File: src/rtl/press_classifier.sv
// press_classifier: turns debounced press/release pulses into short, double, long and repeat events.
module press_classifier #(
    parameter int TICK_DIV  = 12000,
    parameter int LONG_MS   = 400,
    parameter int DOUBLE_MS = 250,
    parameter int REPEAT_MS = 100
) (
    input  logic        clk,
    input  logic        rst_n,
    input  logic        pb_down,
    input  logic        pb_up,
    input  logic        pb_state,
    output logic        short_pulse,
    output logic        double_pulse,
    output logic        long_pulse,
    output logic        repeat_pulse,
    output logic [16:0] press_ms,
    output logic        busy
);
    localparam logic [15:0] TICK_LAST = 16'(TICK_DIV - 1);
    localparam logic [16:0] LONG_V    = 17'(LONG_MS);
    localparam logic [16:0] DOUBLE_V  = 17'(DOUBLE_MS);
    localparam logic [16:0] REPEAT_V  = 17'(REPEAT_MS);

    typedef enum logic [1:0] {IDLE, PRESSED, LONG_HELD, WAIT_DOUBLE} state_t;
    state_t state, state_nx;

    logic [15:0] presc;
    logic [16:0] dur, dur_inc, win, rep;
    logic        second, ms_tick, up, accept, in_p, in_l, in_w;
    logic        long_hit, win_hit, rep_hit;
    logic        short_nx, double_nx, long_nx, repeat_nx;

    assign ms_tick  = presc == TICK_LAST;
    // a simultaneous pb_down always masks pb_up
    assign up       = pb_up & ~pb_down;
    assign in_p     = state == PRESSED;
    assign in_l     = state == LONG_HELD;
    assign in_w     = state == WAIT_DOUBLE;
    assign accept   = pb_down & (state == IDLE | in_w);
    assign dur_inc  = (ms_tick && dur != '1) ? dur + 17'd1 : dur;
    assign long_hit = ms_tick && dur_inc == LONG_V;
    assign win_hit  = ms_tick && (win + 17'd1) == DOUBLE_V;
    assign rep_hit  = REPEAT_MS != 0 && ms_tick && (rep + 17'd1) == REPEAT_V;

    always_ff @(posedge clk or negedge rst_n) begin
        if (!rst_n) state <= IDLE;
        else        state <= state_nx;
    end

    always_comb begin
        state_nx = state;
        case (state)
            IDLE:        state_nx = pb_down ? PRESSED : IDLE;
            PRESSED:     state_nx = up ? ((second || DOUBLE_MS == 0) ? IDLE : WAIT_DOUBLE)
                                  : pb_state ? IDLE : long_hit ? LONG_HELD : PRESSED;
            LONG_HELD:   state_nx = (up || pb_state) ? IDLE : LONG_HELD;
            WAIT_DOUBLE: state_nx = pb_down ? PRESSED : win_hit ? IDLE : WAIT_DOUBLE;
            default:     state_nx = IDLE;
        endcase
    end

    always_comb begin
        long_nx   = in_p && !up && !pb_state && long_hit;
        double_nx = in_p && up && second;
        repeat_nx = in_l && !up && !pb_state && rep_hit;
        // a second press that goes long reports the first press late
        short_nx  = (in_p && up && !second && DOUBLE_MS == 0) || (long_nx && second) || (in_w && win_hit);
    end

    always_ff @(posedge clk or negedge rst_n) begin
        if (!rst_n) begin
            presc        <= '0;
            dur          <= '0;
            win          <= '0;
            rep          <= '0;
            second       <= 1'b0;
            press_ms     <= '0;
            short_pulse  <= 1'b0;
            double_pulse <= 1'b0;
            long_pulse   <= 1'b0;
            repeat_pulse <= 1'b0;
            busy         <= 1'b0;
        end else begin
            presc        <= (accept || ms_tick) ? '0 : presc + 16'd1;
            dur          <= accept ? '0 : (in_p || in_l) ? dur_inc : dur;
            win          <= (in_p && up) ? '0 : (in_w && ms_tick) ? win + 17'd1 : win;
            rep          <= long_nx ? '0 : (in_l && ms_tick) ? (rep_hit ? '0 : rep + 17'd1) : rep;
            second       <= (in_w && pb_down) ? !win_hit : (state == IDLE) ? 1'b0 : second;
            press_ms     <= ((in_p || in_l) && up) ? dur_inc : press_ms;
            short_pulse  <= short_nx;
            double_pulse <= double_nx;
            long_pulse   <= long_nx;
            repeat_pulse <= repeat_nx;
            busy         <= state_nx != IDLE;
        end
    end
endmodule

File: config.mk
export PLATFORM = asap7
export DESIGN_NAME = press_classifier
export DESIGN_NICKNAME = d
export VERILOG_FILES = /design/src/rtl/press_classifier.sv
export SDC_FILE = /design/constraint.sdc
export NUM_CORES = 1
export LEC_CHECK = 0
export ABC_CLOCK_PERIOD_IN_PS = 885
export BUFFER_PORTS_ARGS = -buffer_cell BUFx2_ASAP7_75t_R
export CAP_MARGIN = 25
export CORE_MARGIN = 1.5
export CORE_UTILIZATION = 62
export CORNER = WC
export CTS_CLUSTER_SIZE = 25
export DETAILED_ROUTE_END_ITERATION = 10
export PLACE_DENSITY = 0.8
export RECOVER_POWER = 25
export SETUP_SLACK_MARGIN = 50.0
export SLEW_MARGIN = 10
export SYNTH_ARGS = -nofsm -noshare
export SYNTH_HDL_FRONTEND = slang
export SYNTH_SLANG_ARGS = --single-unit
File: constraint.sdc
# times in ps, capacitances in fF
create_clock -name clk -period 885 [get_ports clk]
set_input_delay 177 -clock clk [delete_from_list [all_inputs] [get_ports clk]]
set_output_delay 177 -clock clk [all_outputs]
set_load 0.5 [all_outputs]
# After elaboration in Yosys (flattened, before gate mapping)
# Cells that the tools add are included.
classes:
  add_sub_neg: 4
  n_eq_ne: 8
  n_mux: 20
  bitwise_logic: 4
  n_reduce_logical: 31
op_table:
  columns: ["op", "n"]
  rows:
  - ["17-bit two-way mux", 8]
  - ["17-bit by 1-bit adder with 17-bit output (second input constant)", 3]
  - ["1-bit logical AND", 18]
  - ["17-bit by 7-bit equality test with 1-bit output (second input constant)", 1]
  - ["17-bit by 8-bit equality test with 1-bit output (second input constant)", 1]
  - ["17-bit by 9-bit equality test with 1-bit output (second input constant)", 1]
  - ["17-bit != test (second input constant)", 1]
  - ["16-bit by 1-bit adder with 16-bit output (second input constant)", 1]
  - ["16-bit by 14-bit equality test with 1-bit output (second input constant)", 1]
  - ["16-bit two-way mux", 1]
  - ["2-bit two-way mux", 7]
  - ["2-bit nonzero test", 5]
  - ["2-bit one-hot mux with 4 select lines", 1]
  - ["2-bit equality test (second input constant)", 2]
  - ["1-bit logical OR", 4]
  - ["1-bit zero test", 3]
  - ["1-bit two-way mux", 3]
  - ["1-bit bitwise AND", 2]
  - ["2-bit by 1-bit equality test with 1-bit output (second input constant)", 1]
  - ["2-bit zero test", 1]
  - ["1-bit inverter", 1]
  - ["1-bit OR", 1]
totals:
  reg_bits: 92
  inputBits: 5
  out_inout_bits: 22
  wordCells: 79

# Longest topological paths before layout
# Gate-level depths: netlist of the first run.
logic_depth:
  depth_word: 10
  depth_mapped: 13
  ltp_nobuf: 8

# Worst setup path before layout of the first run
# OpenSTA, ideal clock, no wires.
synth_path:
  kind: "register -> register"
  start: "register presc[0]"
  end: "register short_pulse"
  setup_time_ps: 39.5
  arrival_ps: 684.7
  required_ps: 845.5
  path_slack_ps: 160.8
  path_stages_with_launch: 11
  path_buffers: 2
  synth_period_minus_slack_ps: 724.2
  path_cell_list: "DFFASRHQNx1 OR4x1 OR5x1 OR3x2 OR5x1 XNOR2x1 OR4x1 OR5x1 BUFx6f BUFx3 OAI22x1"
synth_via:
  elab_chain_len: 8
  elab_cells_between_ends: 10
  classes_between: "eq/ne (2); mux (1); reduce/logical (7)"
synth_rtl:
  columns: ["item", "line", "text"]
  rows:
  - ["from (decl)", "28", "logic [15:0] presc;"]
  - ["from (signal assigned)", "85", "presc <= (accept || ms_tick) ? '0 : presc + 16'd1;"]
  - ["16-bit by 14-bit equality test with 1-bit output *", "34", "assign ms_tick = presc == TICK_LAST;"]
  - ["1-bit logical AND", "41", "assign dur_inc = (ms_tick && dur != '1) ? dur + 17'd1 : dur;"]
  - ["17-bit two-way mux", "41", null]
  - ["17-bit by 9-bit equality test with 1-bit output", "42", "assign long_hit = ms_tick && dur_inc == LONG_V;"]
  - ["1-bit logical AND", "42", null]
  - ["1-bit logical AND", "64", "long_nx = in_p && !up && !pb_state && long_hit;"]
  - ["1-bit logical AND", "68", "short_nx = (in_p && up && !second && DOUBLE_MS == 0) || (long_nx && second) || (in_w && win_hit);"]
  - ["1-bit logical OR *", "68", null]
  - ["net short_nx", "32", "logic short_nx, double_nx, long_nx, repeat_nx;"]
  - ["to (signal assigned)", "91", "short_pulse <= short_nx;"]
  - ["to (decl)", "13", "output logic short_pulse,"]
# The timed path passes the listed nets; every way through them passes the cells marked *.
# A chain may end at the register's enable or synchronous reset.

# Worst setup path in the final report of the first run
layout_path:
  start: "register presc[0]"
  end: "register rep[7]"
layout_via:
  elab_chain_len: 7
  elab_cells_between_ends: 12
  classes_between: "eq/ne (2); mux (4); reduce/logical (6)"
layout_rtl:
  columns: ["item", "line", "text"]
  rows:
  - ["16-bit by 14-bit equality test with 1-bit output *", "34", null]
  - ["1-bit logical AND", "41", null]
  - ["17-bit two-way mux", "41", null]
  - ["17-bit by 9-bit equality test with 1-bit output", "42", null]
  - ["1-bit logical AND", "42", null]
  - ["1-bit logical AND", "64", null]
  - ["17-bit two-way mux / 2-bit nonzero test (equally long branches)", null, null]
  - ["to (signal assigned)", "88", "rep <= long_nx ? '0 : (in_l && ms_tick) ? (rep_hit ? '0 : rep + 17'd1) : rep;"]
  - ["to (decl)", "29", "logic [16:0] dur, dur_inc, win, rep;"]
# Mark *: on every way between the ends. The rest lies on a longest branch, timed or not. The select of a mux whose other input is x is not followed.

==> impl.org, run 1 <==
** Status
- The flow ran to the end, but the final reports show violations.
- Violated checks :: max-slew violations

** CTS
- CTS H-tree depth :: 3
- At the later pin of the worst-skew pair, clock insertion delay measures 96 ps.
- Buffers inserted during post-CTS setup optimization :: 0
- Clock slew at the register clock pins of the worst setup and hold paths :: 41 ps
- # clock sinks :: 92
- CTS tree :: built
- Clock tree synthesis inserted a total of 9 buffers.
- After clock tree synthesis, the flow added hold-fix buffers numbering 0.
- Clock tree synthesis selected as its root buffer the cell BUFx4_ASAP7_75t_R.
- In this run the deepest clock path goes through 2 buffers.

** STA
- Max-slew headroom :: -45.3%
- Top achievable clock speed :: 1220 MHz
- Setup violations remaining at the end of the flow were counted as 0.
- Time the final worst path needs with I/O delays and setup :: 822 ps
- The number of max-slew violations in the final report was 67.
- The number of hold violations in the final report came to 0.
- Final critical-path share of the clock period :: 92.8%
- Setup slack after layout :: 63.4 ps
- Setup skew after layout :: 7.73 ps
- Setup TNS :: 0 ps
- At the pin with the least slew margin, the transition time is 465 ps.
- Setup repair after global routing left no endpoint under its margin.

** Synthesis
- Sequential cells were found to cover 45.1% of the synthesized design area.
- Cell type with the largest total area after synthesis :: DFFASRHQNx1_ASAP7_75t_R
- In this run the mean area of a mapped cell was 0.141 um^2.
- Synth top area share :: 45.1%
- For this run, the number of Yosys warnings is 1.
- In this run the cell area of the synthesized design comes to 77.3 um^2.
- Main area contributors after synthesis :: DFFASRHQNx1_ASAP7_75t_R (45%), AO21x1_ASAP7_75t_R (5.2%), OR3x1_ASAP7_75t_R (4.8%)
- Counting distinct cell types in the post-synthesis netlist gives 31.
- Number of instances in the synthesized netlist :: 549
- Most repeated cell in the gate-level netlist after synthesis :: DFFASRHQNx1_ASAP7_75t_R
- For this run, the leading register cell type out of synthesis is DFFASRHQNx1_ASAP7_75t_R.
- Most instantiated cells after synthesis :: DFFASRHQNx1_ASAP7_75t_R (92), INVx1_ASAP7_75t_R (56), AO21x1_ASAP7_75t_R (46)
- Synthesized flop and latch total :: 92
- FFs w/ async S/R, synth :: 100%

** Min path
- The worst hold path belongs to the class flip-flop to flip-flop.

** Drt
- Number of remaining DRC errors :: 0
- Summed over all layers, the routed wires come to 1370 um.
- M3 routed wirelength :: 722 um
- In the routed layout, each cell is associated on average with a via count of 7.21.
- M4 wirelength from detailed routing :: 128 um
- Residual antenna-violating net count after detailed routing :: 0
- The first detailed-routing pass ran for 4 iterations.
- Dividing the detail-routed wire length by the instance count gives 1.84 um.
- Starting DRC count in detailed routing :: 180
- After detailed routing, the wire length on M2 is 482 um.
- For this block, the via count after detailed routing is 5371.

** Global routing
- Sum of overflow across all layers after global routing :: 0
- In the global route stage, overall resource usage came out at 8.61%.
- Entering global routing, the biggest net connects 67 pins.
- The via count of the first global-routing pass is 4858.
- First-pass GRT wire length :: 2270 um

** Power
- For this design the ratio of total power to cell area is 2170 mW/mm^2.
- For this design the static power due to leakage is 908 nW.
- VDD IR-drop max :: 1.56 mV

** Die
- The core region is 120 um^2.
- After floorplanning, the core was divided into 40 placement rows.
- Boundary Pins :: 27
- The die is 14.2 um wide.
- Initial Utilization :: 64.3%
- In this run the vertical extent of the chip is 14.2 um.
- Floorplan die area :: 201 um^2

** Final layout
- 0 antenna diodes ended up in the layout.
- Once layout is done, the placed cells without fillers occupy 85.7 um^2.
- Area of the multi-input gates :: 38.0 um^2
- The filler cells instantiated in the layout total 618.
- Measured on the finished design, the core utilization comes to 71.3%.
- Final cell count without fillers :: 745
- Of the cells placed in the final design, the portion with a size suffix greater than 1 is 21.7%.
- Layout Nets :: 665
- Relative to the synthesized area, the layout overhead comes to 10.9%.
- The sequential cells in the finished layout cover a total of 34.9 um^2.

** Worst setup path
- Crit end category :: flip-flop
- CP Max Fanout :: 15
- Data on the critical path arrives at its endpoint at 912 ps.
- The critical path ends at rep[7]$_DFFE_PN0P_.
- The worst register-to-register path begins at presc[0]$_DFF_PN0_.
- The worst register-to-register path has a setup slack of 63 ps.
- Startpoint type of the worst setup path :: flip-flop
- The number of cells on the worst reg-to-reg path is 9.
- Critical path startpoint :: presc[0]$_DFF_PN0_
- Data on the critical path is required at its endpoint by 976 ps.
- Kind of critical path :: flip-flop to flip-flop
- The worst register-to-register path ends at rep[7]$_DFFE_PN0P_.

** Placement
- DPL Wire Length :: 986 um
- Final weighted congestion in routability-driven placement :: 0.534
- Including well taps, the total number of placed cells is 729.
- During placement, the flow inserted port buffers numbering 26.
- Prior to clock tree synthesis, the placed netlist has a worst setup slack of 61.5 ps.
- Summing all placed instances gives a cell area of 84.0 um^2.

** Run
- Max-cap violations in this run came to 0.
[final cells by class]
type                    count  area share, %
clock buffers              13           1.72
clock inverters             3          0.255
inverters                  56           2.86
multi-input cells         378           44.4
flip-flops and latches     92           40.7
well taps                  80           2.72
tie cells                  92           4.70
repair buffers             31           2.64
[state kept, by name (all words and copies together), names as in the netlist, 2 cells and up]
| name | flops |
|---|---|
| dur | 17 |
| press_ms | 17 |
| rep | 17 |
| win | 17 |
| presc | 16 |
| state | 2 |
[what timing repair did]
| item | in CTS | in global routing |
|---|---|---|
| endpoints found under the setup margin | 0 | 7 |
| endpoints found under the hold margin | 0 | 0 |
| gates resized for setup | 0 | 1 |
[layout by cell type (no fill, tap or decap), types with 25 or more instances in the layout]
master,netlist,routed
AO21x1_ASAP7_75t_R,46,46
BUFx2_ASAP7_75t_R,16,33
AND2x2_ASAP7_75t_R,25,25
NOR2x1_ASAP7_75t_R,36,36
DFFASRHQNx1_ASAP7_75t_R,92,92
OAI21x1_ASAP7_75t_R,29,29
INVx1_ASAP7_75t_R,56,56
NAND2x1_ASAP7_75t_R,27,27
OR3x1_ASAP7_75t_R,42,42
TIEHIx1_ASAP7_75t_R,1,92
AND3x1_ASAP7_75t_R,40,40
[worst max-delay path: stages (launching register included)]
cell and delay [ps]:
DFFASRHQNx1_ASAP7_75t_R 133, OR4x1_ASAP7_75t_R 81, OR5x1_ASAP7_75t_R 102, AO211x2_ASAP7_75t_R 78, OR4x1_ASAP7_75t_R 74, XNOR2x1_ASAP7_75t_R 41
OR5x1_ASAP7_75t_R 87, OR5x2_ASAP7_75t_R 120, BUFx2_ASAP7_75t_R 59, AND2x2_ASAP7_75t_R 36
[layer usage]
layer | track usage [%] | up-vias | share of wire (%)
M2 | 19.7 | 2972 | 35
M5 | 2.38 | 0 | 2.8
M7 | 0 | - | 0
M4 | 1.70 | 35 | 9.3
M6 | 0 | 0 | 0
M1 | - | 2015 | -
M3 | 18.3 | 349 | 53
[power breakdown]
group / leakage [nW] / switching [mW] / internal, mW / total, mW
Clock: 28.4 / 0.0313 / 0.0246 / 0.0559
Combinational: 709 / 0.0346 / 0.0208 / 0.0561
Sequential: 170 / 0.00646 / 0.0671 / 0.0737
Total: 908 / 0.0724 / 0.112 / 0.186
[how the worst min path moves through the flow]
stage                                        from                       to  slack, ps  cells after the start
after floorplan           press_ms[0]$_DFFE_PN0P_  press_ms[0]$_DFFE_PN0P_         79                      1
after CTS                 press_ms[0]$_DFFE_PN0P_  press_ms[0]$_DFFE_PN0P_         84                      1
after detailed placement  press_ms[0]$_DFFE_PN0P_  press_ms[0]$_DFFE_PN0P_         84                      1
final                     press_ms[4]$_DFFE_PN0P_  press_ms[4]$_DFFE_PN0P_         82                      1
after global placement    press_ms[0]$_DFFE_PN0P_  press_ms[0]$_DFFE_PN0P_         82                      1
after global routing      press_ms[4]$_DFFE_PN0P_  press_ms[4]$_DFFE_PN0P_         86                      1
[per-stage QoR]
stage / hold slack (ps) / power [mW]
after global placement: 82.4 / 0.130
after global routing: 86.1 / 0.193
after floorplan: 79.0 / 0.122
after detailed placement: 83.5 / 0.131
after CTS: 83.6 / 0.186
final: 81.7 / 0.186
[kinds of logic after synthesis]
kind of cell           Yosys count  synth area share, %
other                            1               0.0566
flip-flops                      92                 45.1
AND/OR/NAND/NOR                241                 28.8
buffers and inverters           78                 5.59
XOR/XNOR                        27                 5.64
AO/OA/AOI/OAI                  110                 14.8
Note: power is estimated with default switching activity, not from simulation.
==> inputs of run 2 (changes only) <==
--- a/config.mk
+++ b/config.mk
@@ -5,14 +5,15 @@
 export SDC_FILE = /design/constraint.sdc
 export NUM_CORES = 1
 export LEC_CHECK = 0
+export ABC_AREA = 1
 export ABC_CLOCK_PERIOD_IN_PS = 885
-export BUFFER_PORTS_ARGS = -buffer_cell BUFx2_ASAP7_75t_R
 export CAP_MARGIN = 25
 export CORE_MARGIN = 1.5
-export CORE_UTILIZATION = 62
+export CORE_UTILIZATION = 64
 export CORNER = WC
 export CTS_CLUSTER_SIZE = 25
 export DETAILED_ROUTE_END_ITERATION = 10
+export DONT_BUFFER_PORTS = 1
 export PLACE_DENSITY = 0.8
 export RECOVER_POWER = 25
 export SETUP_SLACK_MARGIN = 50.0
==> run 2 against run 1 <==
  * The flow now finishes without violations
  * Critical path depth rose by 4
  * Via count grew 9.6%
  * Die area rose by 10%
  * Largest power group unchanged
==> impl.org, run 2 <==
** Status
- Status :: finished clean

** Drt
- Via density per instance :: 6.89 (-4.5%)
- Residual antenna-violating net count after detailed routing :: 0 (unchanged)
- The length of routed M3 wiring was 795 um (+10%).
- The average wire per cell in the routed design is 1.81 um (-1.6%).
- Total routed wirelength :: 1550 um (+13%)
- Number of remaining DRC errors :: 0 (unchanged)
- Initial DRT Pass Iterations :: 4 (unchanged)
- M4 wirelength from detailed routing :: 160 um (+25%)
- M2 WL :: 562 um (+17%)
- The number of DRC markers after the initial detailed-route iteration is 159 (-12%).
- DR vias :: 5888 (+9.6%)

** STA
- The final clock skew was 7.33 ps (-0.402 ps).
- Max-slew headroom :: 39.5% (+85 points)
- Unrepaired setup endpoints after global routing :: no
- The post-route clock period utilization came to 78.4% (-14 points).
- The number of hold violations in the final report was 0 (unchanged).
- The count of final setup violators was 0 (unchanged).
- Setup TNS :: 0 ps (unchanged)
- Actual transition at the worst max-transition pin :: 193 ps (-271 ps)
- Number of slew-limit violations in the final report :: 0 (-100%)
- The minimum period implied by the final worst setup slack came to 694 ps (-128 ps).
- The least setup slack across all paths after layout came to 191 ps (+128 ps).
- Top achievable clock speed :: 1440 MHz (+18%)

** Synthesis
- The yosys synthesis warning count was 1 (unchanged).
- INVx1_ASAP7_75t_R is the most common cell in the netlist.
- The portion of synthesized cell area occupied by the leading cell type came to 38.7% (-6.4 points).
- Syn_area_per_cell :: 0.132 um^2 (-6.1%)
- The synthesized instance count came to 682 (+24%).
- The number of unique standard cell types used by synthesis came to 32 (+3.2%).
- Main synth FF type :: DFFASRHQNx1_ASAP7_75t_R
- FFs w/ async S/R, synth :: 100% (unchanged)
- Synthesized flop and latch total :: 92 (unchanged)
- The biggest area contributor in the post-synthesis netlist is DFFASRHQNx1_ASAP7_75t_R.
- The sequential fraction of the synthesis area was 38.7% (-6.4 points).
- Main area contributors after synthesis :: DFFASRHQNx1_ASAP7_75t_R (39%), NOR2x1_ASAP7_75t_R (9.0%), NAND2x1_ASAP7_75t_R (6.8%)
- Post-synthesis instance area :: 90.1 um^2 (+17%)
- By count the netlist is led by INVx1_ASAP7_75t_R (122), NOR2x1_ASAP7_75t_R (93), DFFASRHQNx1_ASAP7_75t_R (92).

** CTS
- The tree is rooted in a BUFx4_ASAP7_75t_R.
- The clock input transition at the sequential cells of the worst setup and hold paths came to 40 ps (about the same).
- Maximum clock path buffer count :: 2 (unchanged)
- Insertion delay to the later sink of the worst-skew pair :: 97 ps (about the same)
- TritonCTS built the clock tree.
- Hold bufs inserted after CTS :: 0 (unchanged)
- # clock sinks :: 92 (unchanged)
- The post-CTS setup repair buffer count was 0 (unchanged).
- The post-CTS resize count came to 0 (unchanged).
- The H-tree level count was 3 (unchanged).
- CTS buffer count :: 9 (unchanged)

** Placement
- The count of input and output buffers came to 0 (-100%).
- Setup Slack @ Placement :: 200 ps (+138 ps)
- The final RePlAce weighted congestion came to 0.561 (+5.0%).
- DPL Wire Length :: 1180 um (+20%)

** Worst setup path
- Critical Path AT :: 759 ps (-154 ps)
- The startpoint identified for the worst register-to-register timing path is dur[0]$_DFFE_PN0P_.
- Required time of the worst setup path :: 950 ps (-26 ps)
- The worst setup path is of the flip-flop to flip-flop kind.
- In this run the worst setup path begins at dur[0]$_DFFE_PN0P_.
- The worst setup path is launched from a flip-flop.
- The worst-path maximum fanout is 14 (-1).
- Crit end category :: flip-flop

** Final layout
- The filler cell count is 704 (+14%).
- The fraction of layout instances using a drive strength above 1 came to 13.5% (-8.1 points).
- Relative to the synthesized area, the layout overhead comes to 7.33%.
- Utilization after layout :: 70.4% (-0.88 points)
- Leaving out fill and tap cells, the most frequent cell in the layout is INVx1_ASAP7_75t_R.
- Layout Nets :: 769 (+16%)
- The library cells used most frequently in the layout, excluding fill and tap cells, are INVx1_ASAP7_75t_R (122), NOR2x1_ASAP7_75t_R (93), DFFASRHQNx1_ASAP7_75t_R (92), TIEHIx1_ASAP7_75t_R (92), NAND2x1_ASAP7_75t_R (70).
- The final antenna diode count came to 0 (unchanged).

** Power
- Power density over cell area :: 1790 mW/mm^2 (-17%)
- The leakage power of the design is 987 nW (+8.7%).
- VDD IR-drop max :: 0.962 mV (-39%)

** Die
- The full die area is 221 um^2 (+10%).
- Die span in y :: 14.9 um (+5.0%)
- Overall die width :: 14.9 um (+5.0%)
- Boundary Pins :: 27 (unchanged)
- Initial Utilization :: 65.6% (+1.3 points)
- Site Rows :: 43 (+7.5%)
- Placeable core region :: 137 um^2 (+14%)

** Global routing
- Vias in the first global route :: 5318 (+9.5%)
- All-Layer GR Usage :: 8.63% (+0.021 points)
- Sum of overflow across all layers after global routing :: 0 (unchanged)
- The largest net degree at the start of global routing came to 93 (+39%).
- First-pass GRT wire length :: 2550 um (+12%)

** Min path
- In this run the worst hold path is classified as input port to async pin.

** Run
- The max-cap check violation count came to 0 (unchanged).
[run 2: final cells by class]
cell class | instances | area, um^2 | share of cell area, %
timing repair buffer | 1 | 0.0729 | 0.0754
tap | 86 | 2.51 | 2.59
clock inverter | 4 | 0.365 | 0.377
multi-input combinational | 446 | 48.0 | 49.7
clock buffer | 12 | 1.47 | 1.52
tie | 92 | 4.02 | 4.16
inverter | 122 | 5.34 | 5.52
sequential | 92 | 34.9 | 36.1
[run 2: layer usage]
metal	vias up	part of all wire [%]	global-route usage, %
M7	-	0	0
M2	3289	36	20.6
M6	0	0	0
M3	335	51	17.6
M5	0	1.9	2.29
M1	2239	-	-
M4	25	10	1.53
[run 2: path summary, 6_finish.rpt]
check                                 endpoint  cells past startpoint  slack (ps)
hold / removal              rep[2]$_DFFE_PN0P_                      0          46
setup / recovery           rep[16]$_DFFE_PN0P_                     13         191
setup reg to reg           rep[16]$_DFFE_PN0P_                     13         191
max in group asynchronous   presc[7]$_DFF_PN0_                      0         792
hold reg to reg             rep[5]$_DFFE_PN0P_                      1          81
min in group clk            rep[5]$_DFFE_PN0P_                      1          81
[run 2: where the power goes]
group	leakage (nW)	internal [mW]	switching (mW)
sequential	191	0.0689	0.00442
clock	31.7	0.0259	0.0323
combinational	764	0.0123	0.0286
total	987	0.107	0.0653
[run 2: kinds of logic (layout without fill, tap and decap cells)]
group	count (synthesis)	count (layout)	share of synthesized area, %
compound gates	129	129	15.6
xor+xnor	29	29	5.16
buf+inv	143	139	7.91
flops	92	92	38.7
other cells	1	92	0.0486
simple gates	288	288	32.5
[run 2: critical path, cell delays in order, from the launching register on]
cell,delay (ps)
DFFASRHQNx1_ASAP7_75t_R,119
NOR2x2_ASAP7_75t_R,47
NAND2x2_ASAP7_75t_R,45
NOR2x2_ASAP7_75t_R,48
NAND3x2_ASAP7_75t_R,59
NAND2x2_ASAP7_75t_R,58
NAND2x2_ASAP7_75t_R,31
OAI21x1_ASAP7_75t_R,39
NAND2x1_ASAP7_75t_R,33
NOR2x1_ASAP7_75t_R,23
NAND3x1_ASAP7_75t_R,29
NOR2x1_ASAP7_75t_R,30
AND2x4_ASAP7_75t_R,64
NOR2x1_ASAP7_75t_R,24
[run 2: stage by stage]
step	instances	power, mW	instance area, um^2	hold slack (ps)
2_1_floorplan	773	0.113	94.1	78.7
6_report	855	0.173	96.7	45.6
5_1_grt	855	0.181	96.7	36.2
3_3_place_gp	839	0.116	94.9	81.8
3_5_place_dp	839	0.117	94.9	82.7
4_1_cts	855	0.174	96.7	40.8
